<file path="src/rtl/up_down_seq_checker_sat_counter.sv">
// Saturating event counter: counts inc pulses, sticks at all-ones.
module sat_counter #(
    parameter int CW = 8
) (
    input  logic          clk,
    input  logic          rst,
    input  logic          inc,
    output logic [CW-1:0] q
);

    always_ff @(posedge clk or negedge rst) begin
        if (!rst)
            q <= '0;
        else if (inc && (q != {CW{1'b1}}))
            q <= q + CW'(1);
    end

endmodule

</file>
<file path="config.mk">
export PLATFORM = ihp-sg13g2
export DESIGN_NAME = sat_counter
export DESIGN_NICKNAME = d
export VERILOG_FILES = /design/src/rtl/up_down_seq_checker_sat_counter.sv
export SDC_FILE = /design/constraint.sdc
export NUM_CORES = 1
export LEC_CHECK = 0
export BUFFER_PORTS_ARGS = -buffer_cell sg13g2_buf_2
export CELL_PAD_IN_SITES_DETAIL_PLACEMENT = 1
export CELL_PAD_IN_SITES_GLOBAL_PLACEMENT = 1
export CORE_AREA = 24 24 87 90
export CTS_CLUSTER_SIZE = 4
export DETAILED_ROUTE_END_ITERATION = 10
export DIE_AREA = 0 0 111 114
export PLACE_DENSITY_LB_ADDON = 0.1
export SKIP_CTS_REPAIR_TIMING = 1
export SKIP_LAST_GASP = 1
export SLEW_MARGIN = 20
export SYNTH_ARGS = -nofsm -noshare
export SYNTH_HDL_FRONTEND = slang
export SYNTH_SLANG_ARGS = --single-unit
</file>
<file path="constraint.sdc">
create_clock -name clk -period 1 [get_ports clk]
set_input_delay 0.2 -clock clk [delete_from_list [all_inputs] [get_ports clk]]
set_output_delay 0.2 -clock clk [all_outputs]
set_load 0.01 [all_outputs]
</file>
==> results_dict.tcl, run 1 <==
set metrics [dict create \
    status "complete, no violations" \
    grt_pass1_vias 310 \
    path_cells "and4_2 > buf_1 > and2_1 > mux2_1" \
    drv_fanout 0 \
    clock_latency_ns 0.16 \
    yosysSeqAreaShare_pct 58.5 \
    drc 0 \
    final_common_cell "buf_2" \
    grt_setup_unrepaired "no" \
    top_register "q" \
    hold_viol 0 \
    viasPerCell 5.94 \
    r2r-end "q[4]" \
    min-delay-start "inc" \
    slowest_stage "dfrbpq_2" \
    drive_gt1_share_pct 30.6 \
    crit_family "simple AND/OR/NAND/NOR gates" \
    fp.dieW_um 111 \
    largest_reg_flops 8 \
    reg2reg_slack_ns 0.10 \
    cts_sinks 8 \
    final_cells 49 \
    synth_nets 36 \
    worst_setup_path_end_kind "register" \
    start_util_pct 17.6 \
    final-setup-viol-count 0 \
    dpl.cell_count 44 \
    critical_path_class "register to register" \
    cp_max_fo 5 \
    top_regs "q: 8 flops" \
    finalCritPeriodShare_pct 89.7 \
    antenna_left 0 \
    synth.area.top_cells "dfrbpq_1 59%, mux2_1 8.1%, and4_1 4.3%, nand2_1 4.3%, xnor2_1 4.3%" \
    io_buffers 10 \
    detail_route.wl_per_cell_um 29.3 \
    slew_violations 0 \
    nWellTaps 0 \
    clk_pin_slew_ns 0.05 \
    ir_worst_vdd_mv 5.29 \
    fin_crit_ns 0.897 \
    htree_levels 1 \
    grt-ovfl-total 0 \
    io_pins 11 \
    yosysWarnings 1 \
    hpwl_um 1120 \
    syn_area_um2 670 \
    die_y_um 114 \
    yosys.area.top_type_share_pct 58.5 \
    final_cell_mix "13 x buf_2, 7 x dfrbpq_1, 4 x nand2_1" \
    cts_buffer_depth 2 \
    critPathLaunchType "register" \
    critPathBufInv 1 \
    routed_wl_um 1440 \
    min_path_type "input pin to register" \
    dieArea_um2 12700 \
    postLayoutCellArea_um2 811 \
    synth_seq_cells 8 \
    cts_tree "built" \
    crit_arrival_ns 0.94 \
    powerDensity_nw_per_um2 1460 \
    placed_cell_area_um2 767 \
    via_count 291 \
    max_slew_margin_pct 94.3 \
    drt_iter0_drc 25 \
    worstPathRequired_ns 1.05 \
    p_leak_uw 0.183 \
    avgSynthCellArea_um2 20.3 \
    syn_inst 33 \
    antenna_found_initial 0 \
    fmax_mhz 1110 \
    grt_usage_pct 1.77 \
    fin_worst_skew_ns 0.00458 \
    fillers 297 \
    power_uw 1180 \
    core_area_um2 3800 \
    rows 16 \
    tightest_slew_ns 0.142 \
    whs_endpoint "q[0]" \
    grt_pass1_wl_um 2180 \
    reg2reg_depth 4 \
    drtPass1Iterations 2 \
    cts_root_buffer "buf_2" \
    cap_violations 0 \
    dp_slack_ns 0.0211 \
    grt_max_degree 9 \
    critPathMaxStageDelay_ns 0.22 \
    fin_ws_ns 0.103 \
    hold_depth 3 \
    numCtsBuffers 3 \
    syn2layout_area_growth_pct 21.1 \
    synth_largest_area_cell "dfrbpq_1" \
    yosysUniqueCellTypes 13 \
    final_nets 54 \
    r2r_start "q[0]" \
    diodes 0 \
    gp_congestion 0.480 \
    fin_setup_tns_ns 0 \
]
-- area by class of cell --
class | count | area, µm² | area share (%)
Clock buffer | 3 | 27.2 | 3.36
Timing Repair Buffer | 13 | 112 | 13.9
Multi-Input combinational cell | 25 | 278 | 34.2
Sequential cell | 8 | 394 | 48.5
-- report_power, final --
group | total, µW | internal, µW | switching [µW]
Sequential | 727 | 630 | 97.2
Clock | 132 | 59.4 | 72.2
Combinational | 325 | 168 | 157
Total | 1180 | 857 | 326
-- logic make-up (layout without fill, tap and decap cells) --
group                  after synthesis  in the layout  synth area share (%)
XOR/XNOR                             2              2                  4.34
multiplexers                         3              3                  8.13
AO/OA/AOI/OAI                        6              6                  8.67
buffers and inverters                0             16                     0
AND/OR/NAND/NOR                     14             14                  20.3
flip-flops                           8              8                  58.5
-- cells in the mapped netlist --
library cell  count
a21oi_1           3
nand2_1           4
nand2b_1          2
nor2_1            1
mux2_1            3
and4_2            1
dfrbpq_1          8
and2_1            2
a21o_1            1
nand3_1           2
xnor2_1           2
o21ai_1           2
and4_1            2
-- how the worst max path moves through the flow --
stage          from   end  slack (ns)  cells past startpoint
6_report       q[0]  q[4]        0.10                      4
3_5_place_dp    inc  q[6]        0.02                      4
3_3_place_gp    inc  q[6]        0.03                      4
5_1_grt        q[0]  q[4]        0.05                      4
4_1_cts        q[0]  q[6]        0.04                      3
2_1_floorplan  q[1]  q[6]         0.1                      3
-- worst register-to-register path, stage delays in order (launching register included) --
cell	delay, ns
dfrbpq_2	0.22
and4_2	0.20
buf_1	0.10
and2_1	0.11
mux2_1	0.16
-- per-layer routing --
| layer | vias up | global-route usage [%] | wire length, µm |
|---|---|---|---|
| Metal5 | - | 0 | 0 |
| Metal4 | 0 | 0 | 13 |
| Metal3 | 4 | 2.98 | 676 |
| Metal2 | 129 | 4.24 | 744 |
| Metal1 | 158 | - | - |
-- stage by stage --
stage | util (%) | hold WS (ns)
final | 21.3 | 0.259
after global routing | 21.3 | 0.285
after CTS | 20.9 | 0.258
after detailed placement | 20.2 | 0.303
after global placement | 20.2 | 0.303
after floorplan | - | 0.297
Note: power is estimated with default switching activity, not from simulation.
==> inputs of run 2 (changes only) <==
- CTS_BUF_LIST: not set -> sg13g2_buf_4
- CTS_CLUSTER_DIAMETER: not set -> 40
- REMOVE_ABC_BUFFERS: not set -> 1
==> run 2 against run 1 <==
- via count unchanged
- total power is 4.6% higher
- final cell count unchanged
- wire length up 0.21%
- design area rose by 1.8%
- first-iteration DRC count rose by 16%
- critical path depth is the same
- fmax shrank 3.4%
- die area unchanged
- combinational power barely moved
- sequential share of layout area shrank 1.1 points
- critical path type unchanged
- critical endpoint unchanged
- largest cell class unchanged
- highest routed layer unchanged
==> results_dict.tcl, run 2 (same netlist as run 1, synthesis figures left out) <==
set metrics [dict create \
    drc 0 \
    status "complete, no violations" \
    viasPerCell 5.94 \
    dieArea_um2 12700 \
    htree_levels 1 \
    nWellTaps 0 \
    fillers 294 \
    min_path_type "input pin to register" \
    worst_setup_path_end_kind "register" \
    register_area_um2 392 \
    grt-ovfl-total 0 \
    final_common_cell "buf_2" \
    wl_metal3_um 680 \
    via_count 291 \
    drv_fanout 0 \
    slew_violations 0 \
    cts_sinks 8 \
    detail_route.wl_per_cell_um 29.3 \
    critPathMaxStageDelay_ns 0.23 \
    gp_congestion 0.480 \
    drtPass1Iterations 2 \
    final_cell_mix "10 x buf_2, 8 x dfrbpq_1, 4 x nand2_1" \
    syn2layout_area_growth_pct 23.3 \
    antenna_left 0 \
    hpwl_um 1120 \
    rows 16 \
    crit_arrival_ns 0.98 \
    drive_gt1_share_pct 28.6 \
    cp_max_fo 5 \
    fin_ws_ns 0.0709 \
    io_pins 11 \
    placed_cell_area_um2 767 \
    p_leak_uw 0.183 \
    postLayoutCellArea_um2 826 \
    largest_reg_flops 8 \
    clk_pin_slew_ns 0.04 \
    fp.dieW_um 111 \
    finalCritPeriodShare_pct 92.9 \
    top_regs "q: 8 flops" \
    diodes 0 \
    critPathLaunchType "register" \
    wl_metal2_um 753 \
    die_y_um 114 \
    drt_iter0_drc 29 \
    start_util_pct 17.6 \
    ir_worst_vdd_mv 2.80 \
    fin_setup_tns_ns 0 \
    slowest_stage "dfrbpq_1" \
    io_buffers 10 \
    multi_input_area_um2 278 \
    grt_setup_unrepaired "no" \
    grt_usage_pct 1.82 \
    numCtsBuffers 3 \
    cts_tree "built" \
    critical_path_class "register to register" \
    cap_violations 0 \
    grt_pass1_wl_um 2200 \
    dp_slack_ns 0.0211 \
    cts_root_buffer "buf_4" \
    final_nets 54 \
    top_layer_used "Metal4" \
    final-setup-viol-count 0 \
    fin_worst_skew_ns 0.00135 \
    routed_wl_um 1440 \
    worstPathRequired_ns 1.05 \
    fin_util_pct 21.7 \
    fin_crit_ns 0.929 \
    clock_latency_ns 0.17 \
    path_cells "and4_2 > buf_1 > and2_1 > mux2_1" \
    top_register "q" \
    dr_wl_metal4_um 4 \
    antenna_found_initial 0 \
    powerDensity_nw_per_um2 1500 \
    hold_viol 0 \
    tightest_slew_ns 0.142 \
    cts_buffer_depth 2 \
    grt_max_degree 9 \
    core_area_um2 3800 \
    grt_pass1_vias 314 \
    fmax_mhz 1080 \
    max_slew_margin_pct 94.3 \
]
==> run 2: cell count changes in the layout (fill, tap and decap cells not counted) <==
cell	previous run	this run
dfrbpq_1	7	8
buf_2	13	10
dfrbpq_2	1	0
buf_4	0	3
==> run 2: worst paths after layout <==
kind / startpoint / endpoint / slack [ns] / cells after the start
worst max-delay path: q[0] / q[4] / 0.07 / 4
worst min-delay path: inc / q[0] / 0.25 / 3
worst max register to register: q[0] / q[4] / 0.07 / 4
worst min register to register: q[2] / q[2] / 0.31 / 2
max in group asynchronous: rst / q[5] / 0.68 / 1
min in group asynchronous: rst / q[4] / 0.30 / 1
==> run 2: cell type report <==
cell class / instances / share of cell area (%)
Sequential cell: 8 / 47.5
Clock buffer: 3 / 5.27
Timing Repair Buffer: 13 / 13.6
Multi-Input combinational cell: 25 / 33.6
==> run 2: per-stage QoR <==
step	hold slack (ns)	std cells	total power [µW]
2_1_floorplan	0.297	33	877
3_3_place_gp	0.303	44	1050
3_5_place_dp	0.303	44	1060
4_1_cts	0.255	47	1250
5_1_grt	0.284	49	1330
6_report	0.251	49	1240
==> run 2: layer usage <==
metal	vias to the layer above	GRT usage (%)
Metal1	158	-
Metal3	2	3.07
Metal4	0	0
Metal2	131	4.36
Metal5	-	0
==> run 2: power by group <==
part	switching (µW)	internal, µW
Clock	79.1	110
Combinational	157	168
Sequential	97.0	627
==> run 2: worst max-delay path, delay by kind of cell (launching register included) <==
| kind | cells | cell delay [ns] |
|---|---|---|
| buffers and inverters | 1 | 0.10 |
| muxes | 1 | 0.16 |
| and+or+nand+nor | 2 | 0.33 |
| DFF | 1 | 0.23 |
==> inputs of run 3 (changes only) <==
- GPL_TIMING_DRIVEN: not set -> 0
==> run 3 against run 2 <==
- clock-buffer cell count unchanged
- final cell count shrank 2.0%
- utilization increased by 0.24 points
- sequential share of layout area down 0.52 points
- fmax shrank 1.7%
- worst hold slack better by 0.0057 ns
- sequential power increased by 2%
- combinational power decreased by 3%
- wire length unchanged
- register-to-register slack worse by 0.02 ns
- via count increased by 0.34%
- critical path type unchanged
- largest cell class unchanged
- largest power group unchanged
==> results_dict.tcl, run 3 (same netlist as run 1, synthesis figures left out) <==
set metrics [dict create \
    grt_max_degree 9 \
    clkPwrFrac_pct 14.5 \
    crit_arrival_ns 0.99 \
    drt_iter0_drc 5 \
    p_int_uw 912 \
    register_area_um2 392 \
    worstPathRequired_ns 1.05 \
    start_util_pct 17.6 \
    cts_sinks 8 \
    cts_root_buffer "buf_4" \
    powerDensity_nw_per_um2 1480 \
    diodes 0 \
    detail_route.wl_per_cell_um 30.0 \
    core_area_um2 3800 \
    min_path_type "input pin to register" \
    top_regs "q: 8 flops" \
    die_y_um 114 \
    drc 0 \
    nWellTaps 0 \
    fillers 289 \
    p_sw_uw 321 \
    drtPass1Iterations 2 \
    clk_pin_slew_ns 0.03 \
    gp_congestion 0.480 \
    cap_violations 0 \
    grt_setup_unrepaired "no" \
    seqPwrFrac_pct 60.0 \
    grt_pass1_vias 309 \
    drv_fanout 0 \
    final_common_cell "buf_2" \
    tightest_slew_ns 0.137 \
    hold_viol 0 \
    grt_usage_pct 1.77 \
    multi_input_area_um2 278 \
    viasPerCell 6.08 \
    hpwl_um 1080 \
    critical_path_class "register to register" \
    ir_worst_vdd_mv 2.42 \
    fmax_mhz 1060 \
    htree_levels 1 \
    placed_cell_area_um2 760 \
    fin_setup_tns_ns 0 \
    drive_gt1_share_pct 31.3 \
    postLayoutCellArea_um2 835 \
    fp.dieW_um 111 \
    slew_violations 0 \
    final_nets 53 \
    final-setup-viol-count 0 \
    clock_latency_ns 0.16 \
    cts_buffer_depth 2 \
    numCtsBuffers 3 \
    largest_reg_flops 8 \
    top_register "q" \
    max_slew_margin_pct 94.5 \
    io_buffers 10 \
    cp_max_fo 5 \
    cts_tree "built" \
    antenna_left 0 \
    via_count 292 \
    rows 16 \
    p_leak_uw 0.185 \
    power_frac_comb_pct 25.4 \
    final_cell_mix "10 x buf_2, 8 x dfrbpq_1, 4 x nand2_1" \
    fin_crit_ns 0.945 \
    grt-ovfl-total 0 \
    critPathLaunchType "register" \
    antenna_found_initial 0 \
    io_pins 11 \
    syn2layout_area_growth_pct 24.7 \
    status "complete, no violations" \
    holdWs_ns 0.257 \
    routed_wl_um 1440 \
    swShare_pct 26.0 \
    finalCritPeriodShare_pct 94.5 \
    grt_pass1_wl_um 2090 \
    fin_worst_skew_ns 0.000328 \
    worst_setup_path_end_kind "register" \
    dieArea_um2 12700 \
]
## run 3: changes by cell type in the layout (fill, tap and decap cells not counted)
cell	previous run	this run
buf_1	3	1
buf_8	0	1
## run 3: metal layers
metal	global-route usage [%]	part of all wire, %	routed length, µm
Metal5	0	0	0
Metal4	0	0	0
Metal3	3.10	47	683
Metal2	4.09	52	754
## run 3: final timing paths
path / startpoint / end / slack, ns / depth (start not counted)
max: q[1] / q[6] / 0.06 / 3
min: inc / q[0] / 0.26 / 3
max reg2reg: q[1] / q[6] / 0.06 / 3
min reg2reg: q[2] / q[2] / 0.31 / 2
max in group asynchronous: rst / q[1] / 0.68 / 1
min in group asynchronous: rst / q[5] / 0.30 / 1
## run 3: power groups by stage
stage	registers (µW)	clock network (µW)	logic [µW]
finish	740	179	314
global route	767	202	354
CTS	747	187	302
detailed placement	751	0	301
global placement	740	0	297
floorplan	748	0	129
## run 3: final cells by class
| type | instances | area share [%] |
|---|---|---|
| Multi-Input combinational cell | 25 | 33.3 |
| Sequential cell | 8 | 47.0 |
| Timing Repair Buffer | 12 | 14.6 |
| Clock buffer | 3 | 5.22 |
## run 3: per-stage QoR
stage	setup slack [ns]	power, µW	std cells	utilization, %
after floorplan	0.0993	877	33	-
after global placement	0.0265	1040	43	20.0
after detailed placement	0.00705	1050	43	20.0
after CTS	0.0318	1240	46	21.1
after global routing	0.00756	1320	48	21.9
final	0.0552	1230	48	21.9
## run 3: critical path, cell delays in order, from the launching register on
cell      delay (ns)
dfrbpq_1        0.23
and4_2          0.24
and4_1          0.20
mux2_1          0.16
